===== src/rtl/mem_arb_pkg.sv =====
// rtl/mem_arb_pkg.sv - shared state, grant-index and error-data definitions for mem_arbiter2
package mem_arb_pkg;

  typedef enum logic [1:0] {
    ST_IDLE = 2'd0,
    ST_BUSY = 2'd1,
    ST_RESP = 2'd2
  } arb_state_t;

  typedef logic gnt_idx_t;

  localparam int ARB_MAX_DATA_W = 64;
  localparam logic [ARB_MAX_DATA_W-1:0] ARB_RDATA_ERR = '1;

endpackage


===== src/rtl/mem_arbiter2_rr_pick2.sv =====
// rtl/mem_arbiter2_rr_pick2.sv - combinational two-way round-robin picker
module rr_pick2
  import mem_arb_pkg::*;
(
  input  logic [1:0] i_valid,
  input  logic       i_last,
  output logic       o_any,
  output logic       o_grant
);

  gnt_idx_t w_grant;

  // On a tie the requester that did not win last time goes next.
  always_comb begin
    w_grant = 1'b0;
    if (&i_valid) begin
      w_grant = ~i_last;
    end else begin
      w_grant = i_valid[1];
    end
  end

  assign o_any   = |i_valid;
  assign o_grant = w_grant;

endmodule


===== src/rtl/mem_arbiter2.sv =====
// rtl/mem_arbiter2.sv - two-requester round-robin arbiter in front of a single memory slave
// Optional BUSY timeout abort enabled by defining MEM_ARB_TIMEOUT_EN.
module mem_arbiter2
  import mem_arb_pkg::*;
#(
  parameter int ADDR_W      = 2,
  parameter int DATA_W      = 32,
  parameter int TIMEOUT_CYC = 15
) (
  input  logic              clk,
  input  logic              rst,
  input  logic              i_m0_valid,
  input  logic [ADDR_W-1:0] i_m0_addr,
  input  logic              i_m0_wen,
  input  logic [DATA_W-1:0] i_m0_wdata,
  output logic              o_m0_ready,
  output logic [DATA_W-1:0] o_m0_rdata,
  input  logic              i_m1_valid,
  input  logic [ADDR_W-1:0] i_m1_addr,
  input  logic              i_m1_wen,
  input  logic [DATA_W-1:0] i_m1_wdata,
  output logic              o_m1_ready,
  output logic [DATA_W-1:0] o_m1_rdata,
  output logic              o_s_valid,
  output logic [ADDR_W-1:0] o_s_addr,
  output logic              o_s_wen,
  output logic [DATA_W-1:0] o_s_wdata,
  input  logic              i_s_ready,
  input  logic [DATA_W-1:0] i_s_rdata,
  output logic              o_timeout
);

  arb_state_t        r_state;
  gnt_idx_t          r_last;
  gnt_idx_t          r_gnt;
  logic              w_any;
  gnt_idx_t          w_gnt;
  logic              w_expire;
  logic [DATA_W-1:0] w_rsp_data;

  rr_pick2 u_pick (
    .i_valid ({i_m1_valid, i_m0_valid}),
    .i_last  (r_last),
    .o_any   (w_any),
    .o_grant (w_gnt)
  );

  // A slave ready always beats an expiring timeout in the same cycle.
  assign w_rsp_data = i_s_ready ? i_s_rdata : ARB_RDATA_ERR[DATA_W-1:0];

`ifdef MEM_ARB_TIMEOUT_EN
  localparam int CNT_W = $clog2(TIMEOUT_CYC + 1);
  localparam logic [CNT_W-1:0] CNT_LAST = CNT_W'(TIMEOUT_CYC - 1);

  logic [CNT_W-1:0] r_cnt;
  logic             r_timeout;

  assign w_expire = (r_cnt == CNT_LAST);

  always_ff @(posedge clk or posedge rst) begin
    if (rst) begin
      r_cnt     <= '0;
      r_timeout <= 1'b0;
    end else begin
      r_timeout <= (r_state == ST_BUSY) && !i_s_ready && w_expire;
      if (r_state != ST_BUSY) begin
        r_cnt <= '0;
      end else if (!i_s_ready) begin
        r_cnt <= r_cnt + 1'b1;
      end
    end
  end

  assign o_timeout = r_timeout;
`else
  assign w_expire  = 1'b0;
  assign o_timeout = 1'b0;
`endif

  always_ff @(posedge clk or posedge rst) begin
    if (rst) begin
      r_state    <= ST_IDLE;
      r_last     <= 1'b1;
      r_gnt      <= 1'b0;
      o_s_valid  <= 1'b0;
      o_s_addr   <= '0;
      o_s_wen    <= 1'b0;
      o_s_wdata  <= '0;
      o_m0_ready <= 1'b0;
      o_m1_ready <= 1'b0;
      o_m0_rdata <= '0;
      o_m1_rdata <= '0;
    end else begin
      o_m0_ready <= 1'b0;
      o_m1_ready <= 1'b0;
      case (r_state)
        ST_IDLE: begin
          if (w_any) begin
            r_state   <= ST_BUSY;
            r_gnt     <= w_gnt;
            r_last    <= w_gnt;
            o_s_valid <= 1'b1;
            o_s_addr  <= w_gnt ? i_m1_addr  : i_m0_addr;
            o_s_wen   <= w_gnt ? i_m1_wen   : i_m0_wen;
            o_s_wdata <= w_gnt ? i_m1_wdata : i_m0_wdata;
          end
        end
        ST_BUSY: begin
          if (i_s_ready || w_expire) begin
            r_state   <= ST_RESP;
            o_s_valid <= 1'b0;
            if (r_gnt) begin
              o_m1_ready <= 1'b1;
              o_m1_rdata <= w_rsp_data;
            end else begin
              o_m0_ready <= 1'b1;
              o_m0_rdata <= w_rsp_data;
            end
          end
        end
        ST_RESP: begin
          r_state <= ST_IDLE;
        end
        default: begin
          r_state <= ST_IDLE;
        end
      endcase
    end
  end

endmodule


===== config.mk =====
export PLATFORM = asap7
export DESIGN_NAME = mem_arbiter2
export DESIGN_NICKNAME = d
export VERILOG_FILES = /design/src/rtl/mem_arb_pkg.sv /design/src/rtl/mem_arbiter2_rr_pick2.sv /design/src/rtl/mem_arbiter2.sv
export SDC_FILE = /design/constraint.sdc
export NUM_CORES = 1
export LEC_CHECK = 0
export ABC_CLOCK_PERIOD_IN_PS = 451
export BUFFER_PORTS_ARGS = -buffer_cell BUFx4_ASAP7_75t_R
export CAP_MARGIN = 30
export CORE_AREA = 1.2 1.2 18.6 18.8
export CORNER = TC
export CTS_BUF_LIST = BUFx2_ASAP7_75t_R
export DETAILED_ROUTE_END_ITERATION = 10
export DIE_AREA = 0 0 19.8 20
export PLACE_DENSITY = 0.45
export SLEW_MARGIN = 15
export SYNTH_ARGS = -nofsm -noshare
export SYNTH_HDL_FRONTEND = slang
export SYNTH_SLANG_ARGS = --single-unit

===== constraint.sdc =====
# times in ps, capacitances in fF
create_clock -name clk -period 451 [get_ports clk]
set_input_delay 45.1 -clock clk [delete_from_list [all_inputs] [get_ports clk]]
set_output_delay 45.1 -clock clk [all_outputs]
set_load 2 [all_outputs]

### Yosys cells after proc, flatten, opt, wreduce, memory -nomap -nowiden

Index checks and enable logic that the tools add are counted.

* input port bits: 107
* word-level logic and storage cells: 41
* flip-flop bits (word level): 106

* reductions and logical operators: 9
* multiplexer cells: 16
* bitwise logic cells: 2
* eq/ne operators: 3

Operators by type and width (count)
* 2-to-1 mux 32 bit: 1
* 2-to-1 mux 1 bit: 10
* AND reduction 3 bit: 3
* 2-to-1 mux 2 bit: 3
* AND reduction 2 bit: 3
* case mux 2 bit (2 select lines): 1
* equality test 2 x 1 -> 1 bit (second input constant): 1
* zero test 2 bit: 1
* != test 2 x 1 -> 1 bit (second input constant): 1
* != test 2 bit (second input constant): 1
* NOT 1 bit: 2
* case mux 1 bit (2 select lines): 1
* nonzero test 2 bit: 1
* OR reduction 2 bit: 1

### Depth between registers and ports, before layout

Gate-level depths: netlist of the first run.

* word-level depth: 3
* mapped depth: 6

### By module

From an unflattened synthesis of the first run, not the netlist that was laid out.

* cell total of the unflattened synthesis: 582
* area total of the unflattened synthesis: 80.277 um^2

Modules (own cells, without submodules)
* mem_arbiter2: cells an instance 579, area each 80.015 um^2, sequential area each 40.182 um^2, instances 1
* rr_pick2: cells an instance 3, area each 0.262 um^2, sequential area each 0.000 um^2, instances 1

### Worst setup path after synthesis of the first run

OpenSTA, ideal clock, no wires.

* path kind: register to register
* start point: register r_state[0]
* end point: register o_s_addr[1]
* data arrival time: 195.9 ps
* stages on the path, launching flop included: 7
* path buffers: 2
* required time: 422.5 ps
* setup time: 28.5 ps
* slack: 226.6 ps
* cells stage by stage: DFFASRHQNx1 -> AND2x2 -> OAI21x1 -> BUFx4f -> BUFx4f -> AOI21x1 -> AOI22x1

* word-level cells in the longest chain between the ends: 2

Ends and longest elaborated chain
* from (decl): RTL line mem_arbiter2.sv:33 `arb_state_t r_state;`
* from (signal assigned): RTL line mem_arbiter2.sv:82 `r_state <= ST_IDLE;`
* from (signal assigned): RTL line mem_arbiter2.sv:99 `r_state <= ST_BUSY;`
* from (signal assigned): RTL line mem_arbiter2.sv:110 `r_state <= ST_RESP;`
* zero test 2 bit: RTL line mem_arbiter2.sv:96 `case (r_state)`
* AND reduction 2 bit (no line)
* to (signal assigned): RTL line mem_arbiter2.sv:103 `o_s_addr <= w_gnt ? i_m1_addr : i_m0_addr;`
* to (decl): RTL line mem_arbiter2.sv:25 `output logic [ADDR_W-1:0] o_s_addr,`

Every way passes these cells.
A chain may end at the register's enable or synchronous reset.

### Worst setup path in the final report of the first run

* start point: register r_state[1]
* end point: register o_m1_rdata[5]

* word-level cells in the longest chain between the ends: 2

Ends and longest elaborated chain
* equality test 2 x 1 -> 1 bit: RTL line mem_arbiter2.sv:96
* AND reduction 3 bit (no line)
* to (signal assigned): RTL line mem_arbiter2.sv:114 `o_m1_rdata <= w_rsp_data;`
* to (decl): RTL line mem_arbiter2.sv:23 `output logic [DATA_W-1:0] o_m1_rdata,`

Every way passes these cells.

==> results of run 1 <==
[per-layer routing]
metal / vias to the layer above / track usage, %
M1: 2267 / -
M3: 321 / 11.7
M5: 0 / 2.07
M7: - / 0
M4: 101 / 3.49
M2: 3222 / 12.8
M6: 0 / 0
[state kept, by name, indices dropped and copies added (netlist names)]
signal,cells
o_s_wdata,32
o_m0_rdata,32
o_s_wen,1
r_gnt,1
o_m1_ready,1
o_m0_ready,1
o_s_addr,2
r_last,1
o_m1_rdata,32
o_s_valid,1
r_state,2
[through the flow]
| step | cell area [um2] | total power, mW |
|---|---|---|
| final | 112 | 1.54 |
| after global routing | 112 | 1.61 |
| after CTS | 109 | 1.55 |
| after detailed placement | 101 | 1.36 |
| after global placement | 101 | 1.35 |
| after floorplan | 79.1 | 1.07 |
[cell type report]
cell class	instances	area (um2)
fillers	1502	187
flip-flops and latches	106	40.2
repair buffers	335	31.2
multi-input cells	247	25.8
inverters	111	5.00
tie cells	107	4.68
well taps	128	3.73
clock inverters	7	0.860
clock buffers	9	0.656
[worst max-delay path: cells and delay by family, from the launching register on]
family	cells	cell delay, ps
flip-flops	1	81
buffers and inverters	2	73
AO/OA/AOI/OAI	1	38
AND/OR/NAND/NOR	1	89
[power by group through the flow]
stage | combinational, mW | sequential, mW | clock [mW]
after floorplan | 0.505 | 0.561 | 0
after global placement | 0.783 | 0.569 | 0
after detailed placement | 0.788 | 0.568 | 0
after CTS | 0.857 | 0.558 | 0.137
after global routing | 0.902 | 0.566 | 0.145
final | 0.854 | 0.557 | 0.132
[placed cells by master, fill, tap and decap left out, drive strengths merged]
cell / n
BUF: 344
OR2: 64
TIELO: 1
DFFASRHQN: 106
AND3: 2
TIEHI: 106
OAI21: 3
OA21: 65
OR3: 1
AO21: 1
AND2: 1
AO32: 1
AOI21: 35
CKINVDC: 1
OR4: 2
AOI22: 35
NAND2: 37
INV: 117
[cells by family (layout without fill, tap and decap cells)]
family,count (synthesis),in the layout
AO/OA/AOI/OAI,140,140
other,2,107
flip-flops,106,106
buffers and inverters,139,462
AND/OR/NAND/NOR,107,107
[what timing repair did]
action / in CTS / in global routing
setup endpoints to repair: 0 / 0
hold buffers: 83 / 38
hold endpoints to repair: 52 / 69
[final timing paths]
kind,to,slack (ps),startpoint,cells past startpoint
worst max-delay path,o_m1_rdata[5],130,r_state[1],4
worst min-delay path,o_s_wdata[21],8,i_m0_wdata[21],4
worst max register to register,o_m1_rdata[5],130,r_state[1],4
worst min register to register,o_s_valid,56,o_s_valid,1
max in group asynchronous,o_m0_rdata[1],315,rst,6
min in group asynchronous,o_s_wdata[11],14,rst,4
==> qor.txt, run 1 <==
Die Ht -> 20 um
Synth top area share -> 53.9%
vias in the first global route -> 5,889
maximum VDD drop -> 2.41 mV
synth warn -> 1
Hold Fails Final Rpt -> 0
M4 routed WL -> 219 um
drt wl/cell -> 1.90 um
crit path launch type -> register
max incr delay on CP -> 89 ps
syn avg cell area -> 0.151 um2
Yosys reg bits -> 106
M3 routed WL -> 902 um
Max Root-Sink Buffers -> 2
fin nets -> 1,024
dpl ws -> 146 ps
min Tclk post-route -> 321 ps
Synth async-reset ratio -> 100%
FP Rows -> 64
fraction of layout cells with a size suffix above 1 -> 52.9%
worst-margin pin slew -> 203 ps
1st-pass router iterations -> 3
GPL Wtd Cong -> 0.524
1st-iter DRT viols -> 78
switch share -> 36.3%
ANT cells -> 0
Cell Area, Synth -> 74.5 um2
clock group share of total power -> 8.5%
Top Layer Used -> M5
root buf cell -> BUFx2
synthesis-to-layout area growth -> 50.3%
Fin Clk Skew -> 7.04 ps
RSZ-0062 raised after global routing -> no
Post-Syn Instances -> 494
combinational cell fraction of total power -> 55.3%
power per cell area -> 13,800 nW/um2
routed wire length -> 2000 um
TritonCTS clock tree -> done
synth unique cells -> 23
Internal -> 0.982 mW
I/O Buffers -> 208
Seq pwr share -> 36.1%
Static Leak -> 83.8 nW
worst skew pair latency -> 73 ps
hold_ws -> 8.46 ps
H-tree levels -> 3
post-route setup TNS -> 0 ps
crit share post-route -> 71.1%
starting density of the core -> 24.9%
relative slew slack -> 36.5%
grt ovf -> 0
post-layout util -> 37.4%
pin count of the biggest net entering global routing -> 64
CP cell instances -> INVx2, OR4x2, INVx4, OA21x2
synthesized-area fraction occupied by adder cells -> 0%
slowest CP cell -> OR4x2
post-DP HPWL -> 1470 um
ranking of synthesized cells by area -> DFFASRHQNx1 (54%), OA21x2 (8.9%), OR2x2 (7.5%)
max-slew violation count -> 0
worst min path class -> input port to register
top cell type by total area after synthesis -> DFFASRHQNx1
sequential area share after synthesis -> 53.9%
net load switching power -> 0.561 mW
via count -> 5,911
total CTS buffers -> 9
Compound-Gate Fraction of Synth Area -> 22.0%
M2 Wirelength -> 772 um
CP arrival -> 377 ps
status -> complete, no violations
CP required -> 507 ps
post-route non-filler standard cell count -> 1,050
simple-gate share of the synthesized area -> 12.6%
post-synthesis xor/xnor area fraction -> 0%
post-route ant nets -> 0
final setup margin -> 130 ps
Clk pin slew, worst setup/hold paths -> 57 ps
max-cap violations -> 0
CTS resizes -> 0
largest family of logic cells by synthesized area -> compound AO/OA/AOI/OAI gates
I/O pin cnt -> 210
Max Freq -> 3.12 GHz
Via density -> 5.63
WS Path Type -> register to register
worst-path fanout max -> 33
Main synth FF type -> DFFASRHQNx1
postcts setup bufs -> 0
DRC errors left -> 0
gr usage total -> 6.11%
CTS Sinks -> 106
Final setup viols -> 0
top-count cell post-synth -> INVx1
first-pass GRT wire length -> 3080 um
Die Wd -> 19.8 um
placed cell count -> 911
Die Footprint -> 396 um2
Crit. End Element -> register
most frequent cells after synthesis -> INVx1 (107), DFFASRHQNx1 (106), OA21x2 (65)
core box area -> 300 um2
Power figures use the tool's default switching activity.
==> run 2, diff against run 1 <==
--- a/config.mk
+++ b/config.mk
@@ -5,7 +5,7 @@
 export SDC_FILE = /design/constraint.sdc
 export NUM_CORES = 1
 export LEC_CHECK = 0
-export ABC_CLOCK_PERIOD_IN_PS = 451
+export ABC_CLOCK_PERIOD_IN_PS = 330
 export BUFFER_PORTS_ARGS = -buffer_cell BUFx4_ASAP7_75t_R
 export CAP_MARGIN = 30
 export CORE_AREA = 1.2 1.2 18.6 18.8
@@ -13,7 +13,7 @@
 export CTS_BUF_LIST = BUFx2_ASAP7_75t_R
 export DETAILED_ROUTE_END_ITERATION = 10
 export DIE_AREA = 0 0 19.8 20
-export PLACE_DENSITY = 0.45
+export PLACE_DENSITY = 0.44
 export SLEW_MARGIN = 15
 export SYNTH_ARGS = -nofsm -noshare
 export SYNTH_HDL_FRONTEND = slang
==> constraint.sdc (replaced) <==
# times in ps, capacitances in fF
create_clock -name clk -period 330 [get_ports clk]
set_input_delay 33 -clock clk [delete_from_list [all_inputs] [get_ports clk]]
set_output_delay 33 -clock clk [all_outputs]
set_load 2 [all_outputs]
==> run 2 against run 1 <==
Against the previous run: design area is 4.5% higher; die area unchanged; worst hold slack got worse by 1.6 ps; non-clock buffer count up 69; wire length grew 6.5%; final cell count up 6.6%; critical endpoint is now o_s_wdata[1].
==> qor.txt, run 2 (synthesis results as in run 1) <==
gr usage total -> 6.52% (+0.41 points)
max-cap violations -> 0 (unchanged)
1st-iter DRT viols -> 96 (+23%)
post-layout util -> 39.1% (+1.7 points)
post-route ant nets -> 0 (unchanged)
commonest non-fill, non-tap cell in the layout -> BUFx4
status -> complete, no violations
Hold Fails Final Rpt -> 0 (unchanged)
Crit. End Element -> register
FP Rows -> 64 (unchanged)
fin nets -> 1,093 (+6.7%)
synthesis-to-layout area growth -> 57.1%
core box area -> 300 um2 (unchanged)
crit share post-route -> 87.5% (+16 points)
Finished Cell Area -> 117 um2 (+4.5%)
Max Freq -> 3.46 GHz (+11%)
max-slew violation count -> 0 (unchanged)
grt ovf -> 0 (unchanged)
post-DP HPWL -> 1470 um (about the same)
Fin Clk Skew -> 7.80 ps (+0.759 ps)
Clk pin slew, worst setup/hold paths -> 55 ps (-2 ps)
max incr delay on CP -> 85 ps (-4 ps)
TritonCTS clock tree -> done
H-tree levels -> 3 (unchanged)
DRC errors left -> 0 (unchanged)
worst-margin pin slew -> 133 ps (-70.1 ps)
root buf cell -> BUFx2
M3 routed WL -> 962 um (+6.7%)
CP arrival -> 352 ps (-25 ps)
final setup margin -> 41.1 ps (-89.3 ps)
power per cell area -> 18,200 nW/um2 (+32%)
postcts setup bufs -> 0 (unchanged)
post-route setup TNS -> 0 ps (unchanged)
min Tclk post-route -> 289 ps (-31.7 ps)
via count -> 6,272 (+6.1%)
crit path launch type -> register
fraction of layout cells with a size suffix above 1 -> 56.2% (+3.3 points)
WS Path Type -> register to register
Via density -> 5.61 (-0.44%)
total CTS buffers -> 9 (unchanged)
routed wire length -> 2130 um (+6.5%)
Die Wd -> 19.8 um (unchanged)
relative slew slack -> 58.4% (+22 points)
dpl cell area -> 102 um2 (+0.49%)
M2 Wirelength -> 851 um (+10%)
RSZ-0062 raised after global routing -> no
M4 routed WL -> 212 um (-3.2%)
CP top delay family -> flip-flops
vias in the first global route -> 6,249 (+6.1%)
drt wl/cell -> 1.90 um (about the same)
starting density of the core -> 24.9% (unchanged)
GPL Wtd Cong -> 0.523 (-0.25%)
most frequent cells in the layout -> BUFx4 (208), BUFx2 (196), INVx1 (106), DFFASRHQNx1 (106), TIEHIx1 (106)
dpl ws -> 74.9 ps (-71.2 ps)
I/O pin cnt -> 210 (unchanged)
Static Leak -> 88.1 nW (+5.1%)
Worst Path Buf+Inv -> 2 (unchanged)
slowest CP cell -> DFFASRHQNx1
ANT cells -> 0 (unchanged)
worst skew pair latency -> 75 ps (+2 ps)
Tot Pwr -> 2.13 mW (+38%)
pin count of the biggest net entering global routing -> 53 (-17%)
Die Ht -> 20 um (unchanged)
worst-path fanout max -> 52 (+58%)
worst min path class -> input port to register
Max Root-Sink Buffers -> 2 (unchanged)
CTS Sinks -> 106 (unchanged)
CP required -> 393 ps (-115 ps)
I/O Buffers -> 208 (unchanged)
CP cell instances -> AND2x2, OAI21x1, BUFx6f, AOI21x1, AOI22x1, BUFx2
maximum VDD drop -> 3.93 mV (+64%)
Final setup viols -> 0 (unchanged)
1st-pass router iterations -> 4 (+1)
biggest regs -> o_m0_rdata (32), o_m1_rdata (32), o_s_wdata (32)
first-pass GRT wire length -> 3310 um (+7.3%)
Die Footprint -> 396 um2 (unchanged)
run 2: final cells by class:
cell class              instances  area, um2
well taps                     128       3.73
fillers                      1528        182
multi-input cells             247       25.8
flip-flops and latches        106       40.2
repair buffers                404       35.9
tie cells                     107       4.68
inverters                     111       5.00
clock buffers                   9      0.656
clock inverters                 7       1.22
run 2: per-layer routing:
| metal | track usage [%] | up-vias | share of wire, % |
|---|---|---|---|
| M1 | - | 2405 | - |
| M2 | 14.9 | 3437 | 40 |
| M3 | 12.3 | 333 | 45 |
| M4 | 2.60 | 97 | 10 |
| M5 | 2.22 | 0 | 4.7 |
| M6 | 0 | 0 | 0 |
| M7 | 0 | - | 0 |
run 2: path summary, 6_finish.rpt:
| check | slack, ps | from | cells after the start | to |
|---|---|---|---|---|
| worst min-delay path | 7 | i_m1_valid | 5 | r_last |
| min in group asynchronous | 16 | rst | 4 | o_m0_rdata[17] |
| max in group asynchronous | 216 | rst | 5 | o_s_addr[1] |
| worst min register to register | 57 | o_s_valid | 1 | o_s_valid |
| worst max-delay path | 41 | r_state[0] | 6 | o_s_wdata[1] |
| worst max register to register | 41 | r_state[0] | 6 | o_s_wdata[1] |
run 2: metrics by stage:
step                hold slack, ps  instances
floorplan                     39.9        599
global placement              57.0        916
detailed placement            56.8        916
CTS                           3.28       1111
global route                0.0172       1119
finish                        6.88       1119
run 2: report_power, final:
group	internal (mW)	switching (mW)	leakage, nW
clock network	0.0397	0.141	1.30
logic	0.644	0.544	67.1
registers	0.669	0.0911	19.7
run 2: worst reg2reg max path: stages, from the launching register on:
cell and delay, ps:
DFFASRHQNx1 85, AND2x2 35, OAI21x1 12, BUFx6f 54
AOI21x1 48, AOI22x1 19, BUFx2 24
run 2: what timing repair did:
item                                    CTS  global route
resized for setup                         0             0
hold endpoints to repair                136            11
hold buffers                            179             8
endpoints found under the setup margin    0             0
==> run 3, diff against run 2 <==
--- a/config.mk
+++ b/config.mk
@@ -5,15 +5,15 @@
 export SDC_FILE = /design/constraint.sdc
 export NUM_CORES = 1
 export LEC_CHECK = 0
-export ABC_CLOCK_PERIOD_IN_PS = 330
-export BUFFER_PORTS_ARGS = -buffer_cell BUFx4_ASAP7_75t_R
+export ABC_CLOCK_PERIOD_IN_PS = 340
 export CAP_MARGIN = 30
 export CORE_AREA = 1.2 1.2 18.6 18.8
 export CORNER = TC
 export CTS_BUF_LIST = BUFx2_ASAP7_75t_R
 export DETAILED_ROUTE_END_ITERATION = 10
 export DIE_AREA = 0 0 19.8 20
-export PLACE_DENSITY = 0.44
+export DONT_BUFFER_PORTS = 1
+export PLACE_DENSITY = 0.37
 export SLEW_MARGIN = 15
 export SYNTH_ARGS = -nofsm -noshare
 export SYNTH_HDL_FRONTEND = slang
==> constraint.sdc (replaced) <==
# times in ps, capacitances in fF
create_clock -name clk -period 340 [get_ports clk]
set_input_delay 34 -clock clk [delete_from_list [all_inputs] [get_ports clk]]
set_output_delay 34 -clock clk [all_outputs]
set_load 2 [all_outputs]
==> run 3 against run 2 <==
Against the previous run: the run now ends with hold timing unresolved; sequential power shrank 3%; highest routed layer unchanged; power shrank 9.6%; combinational power shrank 15%; global-route usage shrank 0.67 points; via count shrank 3.8%; design area shrank 10%; maximum frequency shrank 10%.
==> qor.txt, run 3 (synthesis results as in run 1) <==
biggest regs -> o_m0_rdata (32), o_m1_rdata (32), o_s_wdata (32)
starting density of the core -> 24.9% (unchanged)
crit share post-route -> 94.7% (+7.2 points)
M4 routed WL -> 212 um (unchanged)
post-route setup TNS -> 0 ps (unchanged)
max-cap violations -> 0 (unchanged)
1st-pass router iterations -> 5 (+1)
Static Leak -> 74.7 nW (-15%)
fin nets -> 1,021 (-6.6%)
worst min path class -> input port to register
I/O Buffers -> 0 (-100%)
post-route ant nets -> 0 (unchanged)
R2R Path Start -> r_state[0]
first-pass GRT wire length -> 2900 um (-12%)
TritonCTS clock tree -> done
CTS Sinks -> 106 (unchanged)
root buf cell -> BUFx2
Crit. End Element -> register
Die Wd -> 19.8 um (unchanged)
worst skew pair latency -> 74 ps (about the same)
via count -> 6,034 (-3.8%)
Max Root-Sink Buffers -> 2 (unchanged)
placed cell count -> 709 (-23%)
Hold Fails Final Rpt -> 24 (+24)
hold_ws -> -28.7 ps (-35.6 ps)
capturing point of the worst reg2reg path -> o_s_wdata[6]
WS Path Type -> register to register
worst-path fanout max -> 24 (-54%)
max-slew violation count -> 0 (unchanged)
grt ovf -> 0 (unchanged)
commonest non-fill, non-tap cell in the layout -> BUFx2
FP Rows -> 64 (unchanged)
H-tree levels -> 3 (unchanged)
DRC errors left -> 0 (unchanged)
I/O pin cnt -> 210 (unchanged)
status -> finished, violations left
Filler Cells Inserted -> 1,528 (unchanged)
min Tclk post-route -> 322 ps (+33.1 ps)
total CTS buffers -> 9 (unchanged)
most frequent cells in the layout -> BUFx2 (331), INVx1 (106), DFFASRHQNx1 (106), TIEHIx1 (106), OA21x2 (65)
crit path launch type -> register
Final setup viols -> 0 (unchanged)
Via density -> 5.76 (+2.8%)
relative slew slack -> 50.0% (-8.4 points)
post-route non-filler standard cell count -> 1,047 (-6.4%)
post-layout util -> 35.2% (-3.9 points)
failing checks -> hold timing
Hold Path Sink -> o_s_wdata[15]
pin count of the biggest net entering global routing -> 50 (-5.7%)
M2 Wirelength -> 746 um (-12%)
worst-margin pin slew -> 160 ps (+26.9 ps)
1st-iter DRT viols -> 56 (-42%)
routed wire length -> 2020 um (-4.9%)
Max Freq -> 3.11 GHz (-10%)
Die Footprint -> 396 um2 (unchanged)
vias in the first global route -> 5,310 (-15%)
CTS resizes -> 0 (unchanged)
core box area -> 300 um2 (unchanged)
CP arrival -> 381 ps (+29 ps)
Die Ht -> 20 um (unchanged)
Worst R2R Path Depth -> 7 (+1)
power per cell area -> 18,300 nW/um2 (+0.41%)
post-DP HPWL -> 1330 um (-9.9%)
fraction of layout cells with a size suffix above 1 -> 52.8% (-3.4 points)
GPL Wtd Cong -> 0.543 (+3.8%)
Worst Hold Path Cells -> 3 (-2)
FF-to-FF setup slack -> 18 ps (-23 ps)
min-delay src -> i_m1_wdata[15]
maximum VDD drop -> 3.13 mV (-20%)
M3 routed WL -> 951 um (-1.1%)
drt wl/cell -> 1.93 um (+1.6%)
synthesis-to-layout area growth -> 41.5%
Fin Clk Skew -> 8.16 ps (+0.356 ps)
ANT cells -> 0 (unchanged)
RSZ-0062 raised after global routing -> no
gr usage total -> 5.85% (-0.67 points)
Clk pin slew, worst setup/hold paths -> 59 ps (+4 ps)
CP required -> 399 ps (+6 ps)
-- run 3: layout make-up --
cell class | instances | area (um2) | share of cell area (%)
Sequential cell | 106 | 40.2 | 38.1
Multi-Input combinational cell | 247 | 25.8 | 24.5
Timing Repair Buffer | 332 | 24.6 | 23.3
Inverter | 111 | 5.00 | 4.74
Tie cell | 107 | 4.68 | 4.44
Tap cell | 128 | 3.73 | 3.54
Clock inverter | 7 | 0.860 | 0.815
Clock buffer | 9 | 0.656 | 0.622
-- run 3: repair_timing --
| item | in CTS | in global routing |
|---|---|---|
| hold buffers | 147 | 175 |
| setup buffers | 0 | 0 |
| hold endpoints to repair | 139 | 92 |
| setup endpoints to repair | 0 | 0 |
-- run 3: where the power goes --
part | total, mW | switching (mW) | internal [mW]
Combinational | 1.01 | 0.519 | 0.490
Sequential | 0.741 | 0.0908 | 0.650
Clock | 0.176 | 0.137 | 0.0394
Total | 1.93 | 0.747 | 1.18
-- run 3: worst max-delay path by stage --
stage,from,to,cells after the start
2_1_floorplan,rst,r_last,1
3_3_place_gp,r_state[0],o_s_wdata[0],5
3_5_place_dp,r_state[0],o_s_wdata[0],5
4_1_cts,r_state[0],o_s_wdata[4],7
5_1_grt,r_state[0],o_s_wdata[4],7
6_report,r_state[0],o_s_wdata[6],7
-- run 3: critical path: stages, from the launching register on --
cell,delay (ps)
DFFASRHQNx1,85
AND2x2,35
OAI21x1,25
BUFx3,68
AOI21x1,21
BUFx2,25
AOI22x1,13
BUFx2,23
-- run 3: layer usage --
layer | global-route usage, % | share of wire [%]
M2 | 12.1 | 37
M3 | 11.3 | 47
M4 | 3.15 | 10
M5 | 2.19 | 5.5
M6 | 0 | 0
M7 | 0 | 0
-- run 3: per-stage QoR --
step	power (mW)	cell area, um2	setup slack (ps)
3_3_place_gp	1.47	80.5	70.5
5_1_grt	2.02	105	7.06
3_5_place_dp	1.47	80.5	65.5
6_report	1.93	105	18.0
4_1_cts	1.80	92.7	23.5
2_1_floorplan	1.41	79.2	103
